$ cat config.mk
export PLATFORM = ihp-sg13g2
export DESIGN_NAME = sdf_stage_ctrl
export DESIGN_NICKNAME = d
export VERILOG_FILES = /design/src/rtl/fft_pkg.sv /design/src/rtl/sdf_stage_ctrl.sv
export SDC_FILE = /design/constraint.sdc
export NUM_CORES = 1
export LEC_CHECK = 0
export ABC_AREA = 1
export BUFFER_PORTS_ARGS = -buffer_cell sg13g2_buf_2
export CORE_MARGIN = 25
export CORE_UTILIZATION = 23
export DETAILED_ROUTE_END_ITERATION = 10
export HOLD_SLACK_MARGIN = 0.15
export PLACE_DENSITY_LB_ADDON = 0.25
export RECOVER_POWER = 25
export SLEW_MARGIN = 20
export SYNTH_ARGS = -nofsm -noshare
export SYNTH_HDL_FRONTEND = slang
export SYNTH_SLANG_ARGS = --single-unit
$ cat constraint.sdc
create_clock -name clk -period 1.3 [get_ports clk]
set_input_delay 0.26 -clock clk [delete_from_list [all_inputs] [get_ports clk]]
set_output_delay 0.26 -clock clk [all_outputs]
set_load 0.03 [all_outputs]
$ cat src/rtl/fft_pkg.sv
// fft_pkg: types and helpers shared by the SDF FFT stage controllers.
//   sdf_state_t : controller state encoding
//   clog2()     : ceiling log2, usable in constant expressions
package fft_pkg;

    typedef enum logic [1:0] {
        S_IDLE  = 2'd0,
        S_FILL  = 2'd1,
        S_RUN   = 2'd2,
        S_FLUSH = 2'd3
    } sdf_state_t;

    function automatic int clog2(input int value);
        int r;
        int v;
        r = 0;
        v = value - 1;
        while (v > 0) begin
            r++;
            v = v >> 1;
        end
        return r;
    endfunction

endpackage

$ cat src/rtl/sdf_stage_ctrl.sv
// sdf_stage_ctrl: sequencer for one radix-2 single-delay-feedback FFT stage.
// Tracks the sample index k of the frame and produces the registered
// butterfly select, twiddle enable/address and output framing for the
// datapath, which has a one-cycle input register (outputs describe the
// sample accepted on the previous edge).
//
// Ports:
//   clk        in   clock, rising edge
//   clr        in   asynchronous active-high reset
//   in_valid   in   input sample present
//   in_sync    in   sample is frame index 0 (qualified by in_valid)
//   bf_sel     out  0 = pass sample into delay line, 1 = butterfly
//   tw_en      out  apply twiddle to delay-line output
//   tw_addr    out  twiddle ROM address
//   out_valid  out  stage output sample valid
//   out_sync   out  first output sample of a frame
//   busy       out  controller not idle
//   err        out  sticky protocol error
//
// Build option: SDF_CTRL_ERR_EN -- when defined, protocol violations set the
// sticky err flag and return the controller to idle. When undefined, err is
// 0, gaps in in_valid stall the frame and stray syncs/valids are ignored.
//
// state   | meaning
// S_IDLE  | waiting for in_valid & in_sync (frame index 0)
// S_FILL  | first DELAY samples of a frame entering an empty delay line
// S_RUN   | remaining samples; a sync right after sample N-1 starts the next frame
// S_FLUSH | input done, last DELAY results draining from the delay line
module sdf_stage_ctrl
    import fft_pkg::*;
#(
    parameter int N_POINTS = 16,
    parameter int STAGE    = 0
) (
    input  logic                         clk,
    input  logic                         clr,
    input  logic                         in_valid,
    input  logic                         in_sync,
    output logic                         bf_sel,
    output logic                         tw_en,
    output logic [clog2(N_POINTS)-1:0]   tw_addr,
    output logic                         out_valid,
    output logic                         out_sync,
    output logic                         busy,
    output logic                         err
);

    localparam int LOG2N  = clog2(N_POINTS);
    localparam int DELAY  = N_POINTS >> (STAGE + 1);
    localparam int KW     = LOG2N + 1;
    localparam int BF_BIT = LOG2N - 1 - STAGE;

    localparam logic [KW-1:0] K_ONE       = KW'(1);
    localparam logic [KW-1:0] K_DELAY     = KW'(DELAY);
    localparam logic [KW-1:0] K_FILL_END  = KW'(DELAY - 1);
    localparam logic [KW-1:0] K_RUN_END   = KW'(N_POINTS - 1);
    localparam logic [KW-1:0] K_FLUSH_0   = KW'(N_POINTS);
    localparam logic [KW-1:0] K_FLUSH_END = KW'(N_POINTS + DELAY - 1);
    localparam logic [KW-1:0] K_MOD_MASK  = KW'(DELAY - 1);

    // r_k holds the index of the next sample (or flush step) to process
    sdf_state_t         r_state;
    logic [KW-1:0]      r_k;
    logic               r_bf_sel;
    logic               r_tw_en;
    logic [LOG2N-1:0]   r_tw_addr;
    logic               r_out_valid;
    logic               r_out_sync;
    logic               r_busy;

    sdf_state_t         w_state_nxt;
    logic [KW-1:0]      w_k_nxt;
    logic               w_sof;
    logic               w_step;
    logic [KW-1:0]      w_step_k;
    logic               w_step_flush;
    logic               w_step_tail;
    logic               w_stall;
    logic               w_err;
    logic [KW-1:0]      w_k_mod;
    logic               w_bf_sel_nxt;
    logic               w_tw_en_nxt;
    logic [LOG2N-1:0]   w_tw_addr_nxt;
    logic               w_out_valid_nxt;
    logic               w_out_sync_nxt;
    logic               w_busy_nxt;

    assign w_sof = in_valid & in_sync;

    always_ff @(posedge clk or posedge clr) begin
        if (clr) begin
            r_state     <= S_IDLE;
            r_k         <= '0;
            r_bf_sel    <= 1'b0;
            r_tw_en     <= 1'b0;
            r_tw_addr   <= '0;
            r_out_valid <= 1'b0;
            r_out_sync  <= 1'b0;
            r_busy      <= 1'b0;
        end else begin
            r_state     <= w_state_nxt;
            r_k         <= w_k_nxt;
            r_bf_sel    <= w_bf_sel_nxt;
            r_tw_en     <= w_tw_en_nxt;
            r_tw_addr   <= w_tw_addr_nxt;
            r_out_valid <= w_out_valid_nxt;
            r_out_sync  <= w_out_sync_nxt;
            r_busy      <= w_busy_nxt;
        end
    end

    // A "step" is one sample index being processed this cycle; w_step_tail
    // marks the fill phase of a back-to-back frame, where the delay line
    // still holds the previous frame's last DELAY results.
    always_comb begin
        w_state_nxt  = r_state;
        w_k_nxt      = r_k;
        w_step       = 1'b0;
        w_step_k     = r_k;
        w_step_flush = 1'b0;
        w_step_tail  = 1'b0;
        w_stall      = 1'b0;
        w_err        = 1'b0;
        case (r_state)
            S_IDLE: begin
                if (w_sof) begin
                    w_step      = 1'b1;
                    w_step_k    = '0;
                    w_k_nxt     = K_ONE;
                    w_state_nxt = (DELAY == 1) ? S_RUN : S_FILL;
                end
            end
            S_FILL, S_RUN: begin
                if (!in_valid) begin
                    w_stall = 1'b1;
                end else begin
                    w_step      = 1'b1;
                    w_k_nxt     = r_k + K_ONE;
                    w_step_tail = (r_state == S_RUN) && (r_k < K_DELAY);
                    if (r_state == S_FILL && r_k == K_FILL_END)
                        w_state_nxt = S_RUN;
                    if (r_state == S_RUN && r_k == K_RUN_END)
                        w_state_nxt = S_FLUSH;
                end
`ifdef SDF_CTRL_ERR_EN
                // r_k is never 0 here, so any sync is a mid-frame sync
                if (!in_valid || in_sync)
                    w_err = 1'b1;
`endif
            end
            S_FLUSH: begin
                if (r_k == K_FLUSH_0 && w_sof) begin
                    w_step      = 1'b1;
                    w_step_k    = '0;
                    w_step_tail = 1'b1;
                    w_k_nxt     = K_ONE;
                    w_state_nxt = S_RUN;
                end else begin
                    w_step       = 1'b1;
                    w_step_flush = 1'b1;
                    w_k_nxt      = r_k + K_ONE;
                    if (r_k == K_FLUSH_END)
                        w_state_nxt = S_IDLE;
`ifdef SDF_CTRL_ERR_EN
                    if (in_valid && r_k != K_FLUSH_0)
                        w_err = 1'b1;
`endif
                end
            end
            default: w_state_nxt = S_IDLE;
        endcase
        if (w_err) begin
            w_state_nxt = S_IDLE;
            w_step      = 1'b0;
            w_stall     = 1'b0;
        end
    end

    always_comb begin
        w_k_mod         = w_step_k & K_MOD_MASK;
        w_bf_sel_nxt    = 1'b0;
        w_tw_en_nxt     = 1'b0;
        w_tw_addr_nxt   = '0;
        w_out_valid_nxt = 1'b0;
        w_out_sync_nxt  = 1'b0;
        w_busy_nxt      = (w_state_nxt != S_IDLE);
        if (w_step) begin
            w_bf_sel_nxt    = w_step_k[BF_BIT] & ~w_step_flush;
            w_tw_en_nxt     = ~w_bf_sel_nxt & ((w_step_k >= K_DELAY) | w_step_tail);
            w_tw_addr_nxt   = w_tw_en_nxt ? LOG2N'(w_k_mod << STAGE) : '0;
            w_out_valid_nxt = (w_step_k >= K_DELAY) | w_step_tail;
            w_out_sync_nxt  = (w_step_k == K_DELAY);
        end else if (w_stall) begin
            // a gap in the input freezes the datapath controls
            w_bf_sel_nxt  = r_bf_sel;
            w_tw_en_nxt   = r_tw_en;
            w_tw_addr_nxt = r_tw_addr;
        end
    end

`ifdef SDF_CTRL_ERR_EN
    logic r_err;
    always_ff @(posedge clk or posedge clr) begin
        if (clr)
            r_err <= 1'b0;
        else if (w_err)
            r_err <= 1'b1;
    end
    assign err = r_err;
`else
    assign err = 1'b0;
`endif

    assign bf_sel    = r_bf_sel;
    assign tw_en     = r_tw_en;
    assign tw_addr   = r_tw_addr;
    assign out_valid = r_out_valid;
    assign out_sync  = r_out_sync;
    assign busy      = r_busy;

endmodule

; ---- Yosys cells after proc, flatten, opt, wreduce, memory -nomap -nowiden
; Cells that the tools add are included.
[op_classes]
n_reduce_logical = 8
add_sub_neg = 1
muxes = 32
n_lt_le_gt_ge = 2
n_bitwise = 6
n_eq_ne = 11
[ops]
columns = operator, n
row1 = two-way mux 5 bit, 5
row2 = one-hot mux 5 bit (3 select lines), 1
row3 = two-way mux 1 bit, 13
row4 = two-way mux 2 bit, 6
row5 = == test 5 x 4 -> 1 bit (second input constant), 2
row6 = == test 5 bit (second input constant), 2
row7 = one-hot mux 5 bit (2 select lines), 1
row8 = two-way mux 4 bit, 2
row9 = != test 2 bit (second input constant), 3
row10 = one-hot mux 2 bit (3 select lines), 1
row11 = adder 5 x 1 -> 5 bit (second input constant), 1
row12 = == test 5 x 3 -> 1 bit (second input constant), 1
row13 = greater-or-equal comparator 5 x 4 -> 1 bit (second input constant), 1
row14 = < comparator 5 x 4 -> 1 bit (second input constant), 1
row15 = == test 2 bit (second input constant), 2
row16 = logical AND 1 bit, 4
row17 = bitwise AND 1 bit, 3
row18 = two-way mux 3 bit, 1
row19 = one-hot mux 1 bit (3 select lines), 1
row20 = == test 2 x 1 -> 1 bit (second input constant), 1
row21 = logical NOT 2 bit, 1
row22 = inverter 1 bit, 2
row23 = one-hot mux 1 bit (2 select lines), 1
row24 = AND reduction 2 bit, 1
row25 = other kinds (3), 3
[totals]
output_inout_bits = 10
ff_bits = 16
in_bits = 4

; ---- Longest topological paths before layout
; Gate-level depths: netlist of run 1.
[logic_depth]
depth_word = 10
depth_mapped = 9

; ---- Worst setup path after synthesis of run 1
; No wires, ideal clock.
[synth_timing]
path_kind = input-to-reg
startpoint = in in_sync
endpoint = reg r_tw_addr[0], in the netlist tw_addr[0]
required_ns = 1.183
slack_ns = 0.427
n_path_buf = 0
t_arrival_ns = 0.756
setup_ns = 0.117
path_stages = 6
cell_sequence = nand2_1 -> nor2_2 -> nor2_2 -> a21oi_2 -> nand3_1 -> nand2_1
[synth_via]
elab_chain_cells = 10
elab_cells_between_ends = 20
classes_between = order compare: 1 / eq/ne: 1 / mux: 11 / bitwise: 6 / reduce/logical: 1
[synth_lines]
columns = element, line_no
row1 = start: declaration, sdf_stage_ctrl.sv:38  ; input logic in_sync,
row2 = bitwise AND 1 bit *, sdf_stage_ctrl.sv:88  ; assign w_sof = in_valid & in_sync;
row3 = branches (longest 9 deep; another with greater-or-equal comparator 5 x 4 -> 1 bit), -
row4 = end signal: assignment, sdf_stage_ctrl.sv:105  ; r_tw_addr <= w_tw_addr_nxt;
row5 = end: declaration, sdf_stage_ctrl.sv:66  ; logic [LOG2N-1:0] r_tw_addr;
; Every way passes the cells marked *.
; A chain may end at the register's enable or synchronous reset.

; ---- Final worst setup path of run 1
[layout_timing]
startpoint = reg r_state[0]
endpoint = reg r_tw_addr[1], in the netlist tw_addr[1]
[layout_via]
elab_chain_cells = 8
elab_cells_between_ends = 21
classes_between = order compare: 1 / eq/ne: 4 / mux: 8 / bitwise: 5 / reduce/logical: 3
[layout_lines]
columns = element, line_no
row1 = start: declaration, sdf_stage_ctrl.sv:62  ; sdf_state_t r_state;
row2 = start signal: assignment, sdf_stage_ctrl.sv:101  ; r_state <= w_state_nxt;
row3 = branches (longest 8 deep; another with greater-or-equal comparator 5 x 4 -> 1 bit), -
; Parallel ways; which one is timed is not known.

==> results of run 1 <==
## area by class of cell
class,count,area (um2)
fill,436,4370
clock buffer,5,72.6
clock inverter,1,5.44
sequential,15,735
multi-input combinational,74,621
timing repair buffer,12,107
inverter,18,103
tie,2,14.5
## kinds of logic (layout without fill, tap and decap cells)
| family | count (synthesis) | in the layout | share of synthesized area [%] |
|---|---|---|---|
| and+or+nand+nor | 60 | 60 | 32.4 |
| buffers and inverters | 20 | 36 | 7.97 |
| DFF | 15 | 15 | 49.6 |
| AOI/OAI and AO/OA | 13 | 13 | 8.58 |
| other | 1 | 2 | 0.490 |
| xor gates and xnor gates | 1 | 1 | 0.980 |
## flip-flops by register name, indices dropped and copies added (netlist names)
signal,count
r_k,5
tw_addr,3
bf_sel,1
busy,1
tw_en,1
out_sync,1
out_valid,1
r_state,2
## where the power goes
part / total, uW / internal, uW / switching [uW]
clock: 246 / 143 / 103
sequential: 954 / 872 / 81.9
combinational: 585 / 194 / 391
total: 1790 / 1210 / 576
## cells in the mapped netlist
master | number | area (um2)
a21o_1 | 1 | 12.7
a21oi_1 | 4 | 36.3
a21oi_2 | 1 | 14.5
buf_1 | 2 | 14.5
dfrbpq_1 | 15 | 735
inv_1 | 15 | 81.6
inv_2 | 3 | 21.8
nand2_1 | 24 | 174
nand3_1 | 10 | 90.7
nor2_1 | 16 | 116
nor2_2 | 4 | 43.5
nor2b_1 | 4 | 36.3
nor3_1 | 2 | 18.1
o21ai_1 | 7 | 63.5
tielo | 1 | 7.26
xnor2_1 | 1 | 14.5
## stage by stage
step,util [%],instance area [um2]
detailed placement,26.5,1600
floorplan,-,1490
finish,27.5,1660
global placement,26.5,1600
CTS,27.8,1670
global route,27.5,1660
## worst min path at each step
stage                     startpoint    endpoint  slack, ps
final                     tw_addr[0]  tw_addr[0]        290
after floorplan               r_k[4]    out_sync        270
after global routing      tw_addr[0]  tw_addr[0]        320
after CTS                 tw_addr[0]  tw_addr[0]        290
after detailed placement  tw_addr[1]  tw_addr[1]        280
after global placement    tw_addr[0]  tw_addr[0]        280
## critical path: stages, from the launching register on
cell and delay, ps:
dfrbpq_1 230, nand2_1 80, inv_2 50, nor2_2 40
nor2_1 130, nor2_2 110, a21oi_2 110, nand3_1 100
nand2_1 40
## layer usage
metal	track usage [%]	wire, um	up-vias
Metal1	-	-	383
Metal2	5.06	1280	293
Metal3	3.81	1190	2
Metal4	0	10	0
Metal5	0	0	-
==> results.cfg, run 1 <==
[drt]
ant_nets = 0
route.detailed.drc = 0
drtIter0Drc = 19
wl_per_cell_um = 19.5
vias = 678
wl_mm = 2.48
drt_first_pass_iters = 3
via_per_inst = 5.34

[setup_path]
critPathCapture = tw_addr[1]
cp-startpoint = r_state[0]
rr_startpoint = r_state[0]
rrSetupSlack_ps = 280
r2r-end = tw_addr[1]
crit_fanout = 6
arrival_ps = 1080
start_kind = flip-flop
rr_worst_depth = 8
critPathKind = flip-flop to flip-flop
worstPathRequired_ps = 1360
end_kind = flip-flop

[timing]
finalCritPeriodShare_pct = 78.1
slew_headroom_pct = 90.9
worst_clock_skew_ps = 2.61
rsz0062_at_grt = no
fmax_ghz = 0.984
whs_ps = 290
finalCriticalPeriod_ps = 1020
finalHoldViolations = 0
setup-tns-final_ps = 0
finalSetupViolations = 0
drv_fanout = 0
worst_pin_slew_ps = 227
final_max_slew_viol_count = 0
fin_ws_ps = 284

[pwr]
total_leakage_power_uw = 0.275
finalPower_uw = 1790
ir_worst_vdd_mv = 3.10
power_density_nw_per_um2 = 1080

[placement]
dp.cells = 121
place_ws_ps = 205
dp_hpwl_mm = 2.00
place_congestion = 0.467
io_buffers = 11

[die]
start_util_pct = 24.6
die_x_um = 130
core_um2 = 6020
die_area_um2 = 17000
rows = 20
ioPinCount = 14
die_h_um = 130
n_tap_cell = 0

[final_layout]
drive_gt1_share_pct = 18.9
final_cell_mix = 24 x nand2_1, 16 x nor2_1, 16 x inv_1
syn2layout_area_growth_pct = 12.0
antenna_cells = 0
layout_commonest_cell = nand2_1
layout.nets = 132
fin_cells = 127

[status]
outcome = finished clean

[global_routing]
grt_pass1_vias = 723
grt_max_degree = 9
grt_usage_pct = 2.19
gr-total-overflow = 0
antenna_found_initial = 0
grt_pass1_wl_mm = 4.09

[clock_tree]
clockBufferDepth = 2
clock_sinks = 15
postCtsSetupRepairBufs = 0
htreeDepth = 2
clk_pin_slew_ps = 30
cts_tree = built
cts_buffers = 5
cts_root_buf = buf_4
hold_buffers = 0
cts_resized = 0
clk_latency_ps = 180

[run]
drv_cap = 0

[worst_hold_path]
holdPathStages = 2
min_path_type = flip-flop to flip-flop

[yosys]
synthDistinctLibCells = 16
netlist_area_um2 = 1480
syn_inst = 110
avgSynthCellArea_um2 = 13.5
ys_seq_elements = 15
ys_seq_area_share_pct = 49.6
synth_warnings = 1
(Power assumes the default switching activity.)
==> inputs of run 2 (changes only) <==
--- a/config.mk
+++ b/config.mk
@@ -5,7 +5,7 @@
 export SDC_FILE = /design/constraint.sdc
 export NUM_CORES = 1
 export LEC_CHECK = 0
-export ABC_AREA = 1
+export ABC_AREA = 0
 export BUFFER_PORTS_ARGS = -buffer_cell sg13g2_buf_2
 export CORE_MARGIN = 25
 export CORE_UTILIZATION = 23
==> constraint.sdc (replaced) <==
create_clock -name clk -period 1.05 [get_ports clk]
set_input_delay 0.21 -clock clk [delete_from_list [all_inputs] [get_ports clk]]
set_output_delay 0.21 -clock clk [all_outputs]
set_load 0.03 [all_outputs]
==> results.cfg, run 2 <==
[yosys]
ys_top_cells_by_count = 15 x dfrbpq_1, 10 x inv_1, 10 x o21ai_1, 7 x nor2_1
synthDistinctLibCells = 28
ys_seq_elements = 15
synth_most_common_cell = dfrbpq_1
ys.flop_type = dfrbpq_1
yosys.area.top_type = dfrbpq_1
ys_seq_area_share_pct = 48.3
netlist_area_um2 = 1520
synth_warnings = 1
synth.top_cell.area_share_pct = 48.3
syn_inst = 95
avgSynthCellArea_um2 = 16.0
synth_area_leaders = dfrbpq_1 48%, o21ai_1 6.0%, buf_8 4.7%

[global_routing]
grt_pass1_vias = 756
grt_usage_pct = 2.52
grt_max_degree = 9
gr-total-overflow = 0
grt_pass1_wl_mm = 4.68
antenna_found_initial = 0

[clock_tree]
htreeDepth = 2
cts_root_buf = buf_4
clk_pin_slew_ps = 40
hold_buffers = 0
cts_resized = 0
cts_buffers = 5
clockBufferDepth = 2
clock_sinks = 15
postCtsSetupRepairBufs = 0
cts_tree = built
clk_latency_ps = 180

[setup_path]
start_kind = flip-flop
r2r-end = busy
cp_cell_sequence = nand3_1 > nor3_2 > mux2_1 > nor2b_1 > or4_1
arrival_ps = 1050
rr_worst_depth = 5
critPathKind = flip-flop to flip-flop
slowest_stage = dfrbpq_1
end_kind = flip-flop
worstPathRequired_ps = 1110
critical_path.max_stage_delay_ps = 200
rrSetupSlack_ps = 60
crit_fanout = 3
rr_startpoint = r_k[2]

[die]
die_x_um = 131
start_util_pct = 23.8
ioPinCount = 14
n_tap_cell = 0
die_h_um = 131
core_um2 = 6400
rows = 21
die_area_um2 = 17200

[placement]
dp_hpwl_mm = 2.30
placed_cell_area_um2 = 1640
io_buffers = 11
dp.cells = 116
place_congestion = 0.470

[pwr]
clockPowerShare_pct = 12.6
power_density_nw_per_um2 = 1420
power_frac_seq_pct = 49.9
p_sw_uw = 803
total_leakage_power_uw = 0.293
p_int_uw = 1660
ir_worst_vdd_mv = 8.98
switching_share_pct = 32.6
comb_power_share_pct = 37.5

[timing]
finalCriticalPeriod_ps = 989
worst_clock_skew_ps = 2.52
worst_pin_slew_ps = 236
drv_fanout = 0
rsz0062_at_grt = yes
slew_headroom_pct = 90.6
finalHoldViolations = 0
final_max_slew_viol_count = 0
finalCritPeriodShare_pct = 94.2
fmax_ghz = 1.01
finalSetupViolations = 0

[drt]
drtIter0Drc = 41
wl_per_cell_um = 23.4
vias = 725
via_per_inst = 5.89
ant_nets = 0
drt_first_pass_iters = 3
route.detailed.drc = 0
wl_mm = 2.88

[final_layout]
fin_cells = 123
top_register = r_k
final_area_um2 = 1730
syn2layout_area_growth_pct = 13.5
layout_commonest_cell = dfrbpq_1
antenna_cells = 0
largest_reg_flops = 5
drive_gt1_share_pct = 16.3
final_cell_mix = 15 x dfrbpq_1, 14 x buf_2, 14 x buf_1
layout.nets = 128
nFillCells = 473
post-route-util_pct = 27.0

[worst_hold_path]
min_path_type = input port to flip-flop
whs_endpoint = bf_sel
worstHoldStart = in_valid
holdPathStages = 4

[status]
outcome = finished clean

[run]
drv_cap = 0
run 2: metal layers:
layer   track usage [%]  routed length [um]  up-vias
Metal1                -                   -      391
Metal2             6.37                1570      328
Metal4                0                  30        0
Metal3             3.97                1280        6
Metal5                0                   0        -
run 2: cells by family (layout without fill, tap and decap cells):
| group | count (synthesis) | count (layout) | synth area share, % |
|---|---|---|---|
| simple gates | 37 | 37 | 22.6 |
| compound gates | 23 | 23 | 15.7 |
| buf+inv | 17 | 44 | 10.7 |
| flops | 15 | 15 | 48.3 |
| other cells | 1 | 2 | 0.477 |
| xor+xnor | 1 | 1 | 0.955 |
| mux | 1 | 1 | 1.19 |
run 2: worst max-delay path, delay by kind of cell, from the launching register on:
family / cells / cell delay, ps
AND/OR/NAND/NOR: 4 / 500
flip-flops: 1 / 200
multiplexers: 1 / 170
run 2: how the worst max path moves through the flow:
stage | start | to | slack [ps] | cells after the start
floorplan | r_k[0] | busy | 0.6 | 6
global placement | in_valid | busy | 40 | 6
detailed placement | in_valid | r_k[3] | 30 | 7
CTS | r_k[0] | busy | 40 | 5
global route | r_k[0] | busy | -20 | 5
finish | r_k[2] | busy | 60 | 5
run 2: final cells by class:
class                   count  area, um2  area share, %
clock inverters             1       5.44          0.315
flip-flops and latches     15        735           42.6
inverters                  10       54.4           3.15
multi-input cells          62        615           35.6
repair buffers             28        229           13.2
clock buffers               5       72.6           4.21
tie cells                   2       14.5          0.841
run 2: per-stage QoR:
stage	setup WS [ps]	total power (uW)	TNS (ps)	hold slack, ps
after floorplan	0.636	1940	0	310
after global placement	36.9	2150	0	304
after detailed placement	28.9	2160	0	311
after CTS	42.3	2480	0	283
after global routing	-18.5	2640	-25.8	290
final	60.8	2460	0	283
run 2: power groups by stage:
| stage | clock (uW) | combinational, uW | sequential [uW] |
|---|---|---|---|
| floorplan | 0 | 634 | 1310 |
| global placement | 0 | 915 | 1240 |
| detailed placement | 0 | 922 | 1230 |
| CTS | 325 | 924 | 1230 |
| global route | 353 | 1040 | 1250 |
| finish | 310 | 922 | 1230 |
==> inputs of run 3 (changes only) <==
--- a/config.mk
+++ b/config.mk
@@ -7,12 +7,12 @@
 export LEC_CHECK = 0
 export ABC_AREA = 0
 export BUFFER_PORTS_ARGS = -buffer_cell sg13g2_buf_2
+export CAP_MARGIN = 20
 export CORE_MARGIN = 25
 export CORE_UTILIZATION = 23
 export DETAILED_ROUTE_END_ITERATION = 10
 export HOLD_SLACK_MARGIN = 0.15
 export PLACE_DENSITY_LB_ADDON = 0.25
-export RECOVER_POWER = 25
 export SLEW_MARGIN = 20
 export SYNTH_ARGS = -nofsm -noshare
 export SYNTH_HDL_FRONTEND = slang
==> results.cfg, run 3 (same netlist as run 2, synthesis figures left out) <==
[timing]
worst_pin_slew_ps = 204
finalHoldViolations = 0
worst_clock_skew_ps = 2.52
finalCritPeriodShare_pct = 94.2
slew_headroom_pct = 91.9
finalSetupViolations = 0
fin_ws_ps = 60.8
drv_fanout = 0
finalCriticalPeriod_ps = 989
rsz0062_at_grt = yes
fmax_ghz = 1.01
final_max_slew_viol_count = 0

[die]
n_tap_cell = 0
ioPinCount = 14
die_area_um2 = 17200
start_util_pct = 23.8
die_h_um = 131
rows = 21
core_um2 = 6400
die_x_um = 131

[drt]
vias = 727
route.detailed.drc = 0
drt_first_pass_iters = 3
ant_nets = 0
dr_wl_metal3_mm = 1.28
wl_metal4_um = 30
via_per_inst = 5.91
wl_mm = 2.88
wirelength_metal2_mm = 1.57
wl_per_cell_um = 23.4
drtIter0Drc = 41

[placement]
place_congestion = 0.470
dp_hpwl_mm = 2.30
io_buffers = 11
place_ws_ps = 28.9

[final_layout]
antenna_cells = 0
final_cell_mix = 15 x dfrbpq_1, 15 x buf_2, 13 x buf_1
nFillCells = 472
layout.nets = 128
drive_gt1_share_pct = 17.1
syn2layout_area_growth_pct = 13.6
post-route-util_pct = 27.0
top_register = r_k
largest_reg_flops = 5

[clock_tree]
clockBufferDepth = 2
cts_tree = built
clk_pin_slew_ps = 40
clock_sinks = 15
hold_buffers = 0
postCtsSetupRepairBufs = 0
cts_resized = 0
cts_root_buf = buf_4
cts_buffers = 5
clk_latency_ps = 180
htreeDepth = 2

[pwr]
power_density_nw_per_um2 = 1420
total_leakage_power_uw = 0.293
finalPower_uw = 2460
ir_worst_vdd_mv = 8.98

[setup_path]
worstPathRequired_ps = 1110
crit_fanout = 3
cp-startpoint = r_k[2]
critPathKind = flip-flop to flip-flop
arrival_ps = 1050
rr_startpoint = r_k[2]
start_kind = flip-flop
end_kind = flip-flop

[global_routing]
grt_usage_pct = 2.52
grt_max_degree = 9
grt_pass1_wl_mm = 4.68
gr-total-overflow = 0
antenna_found_initial = 0
grt_pass1_vias = 756

[status]
outcome = finished clean

[worst_hold_path]
min_path_type = input port to flip-flop
worstHoldStart = in_valid

[run]
drv_cap = 0
[run 3: cell count changes in the layout (fill, tap and decap cells not counted)]
cell | previous run | this run
buf_2 | 14 | 15
buf_1 | 14 | 13
[run 3: per-stage QoR]
| stage | setup TNS, ps | area (um2) | std cells | hold WS (ps) |
|---|---|---|---|---|
| 2_1_floorplan | 0 | 1530 | 96 | 310 |
| 3_3_place_gp | 0 | 1640 | 116 | 304 |
| 3_5_place_dp | 0 | 1640 | 116 | 311 |
| 4_1_cts | 0 | 1720 | 122 | 283 |
| 5_1_grt | -25.8 | 1730 | 123 | 290 |
| 6_report | 0 | 1730 | 123 | 283 |
[run 3: final timing paths]
path                           to  slack, ps  cells after the start
setup / recovery             busy         60                      5
hold / removal             bf_sel        280                      4
setup reg to reg             busy         60                      5
hold reg to reg            bf_sel        310                      2
max in group asynchronous  bf_sel        460                      3
min in group asynchronous  r_k[0]        380                      2
[run 3: power breakdown]
part	switching [uW]	internal, uW
Sequential	113	1110
Clock	133	177
Combinational	557	366
[run 3: cell type report]
class | instances | area (um2) | share of cell area (%)
clock buffers | 5 | 72.6 | 4.20
repair buffers | 28 | 230 | 13.3
tie cells | 2 | 14.5 | 0.840
flip-flops and latches | 15 | 735 | 42.5
multi-input cells | 62 | 615 | 35.6
inverters | 10 | 54.4 | 3.15
clock inverters | 1 | 5.44 | 0.315
[run 3: critical path: stages (launching register included)]
cell      delay (ps)
dfrbpq_1         200
nand3_1          120
nor3_2           100
mux2_1           170
nor2b_1           80
or4_1            200
[run 3: per-layer routing]
metal | vias to the layer above | GRT usage, % | part of all wire [%]
Metal1 | 391 | - | -
Metal2 | 330 | 6.37 | 55
Metal3 | 6 | 3.97 | 44
Metal4 | 0 | 0 | 1.0
Metal5 | - | 0 | 0
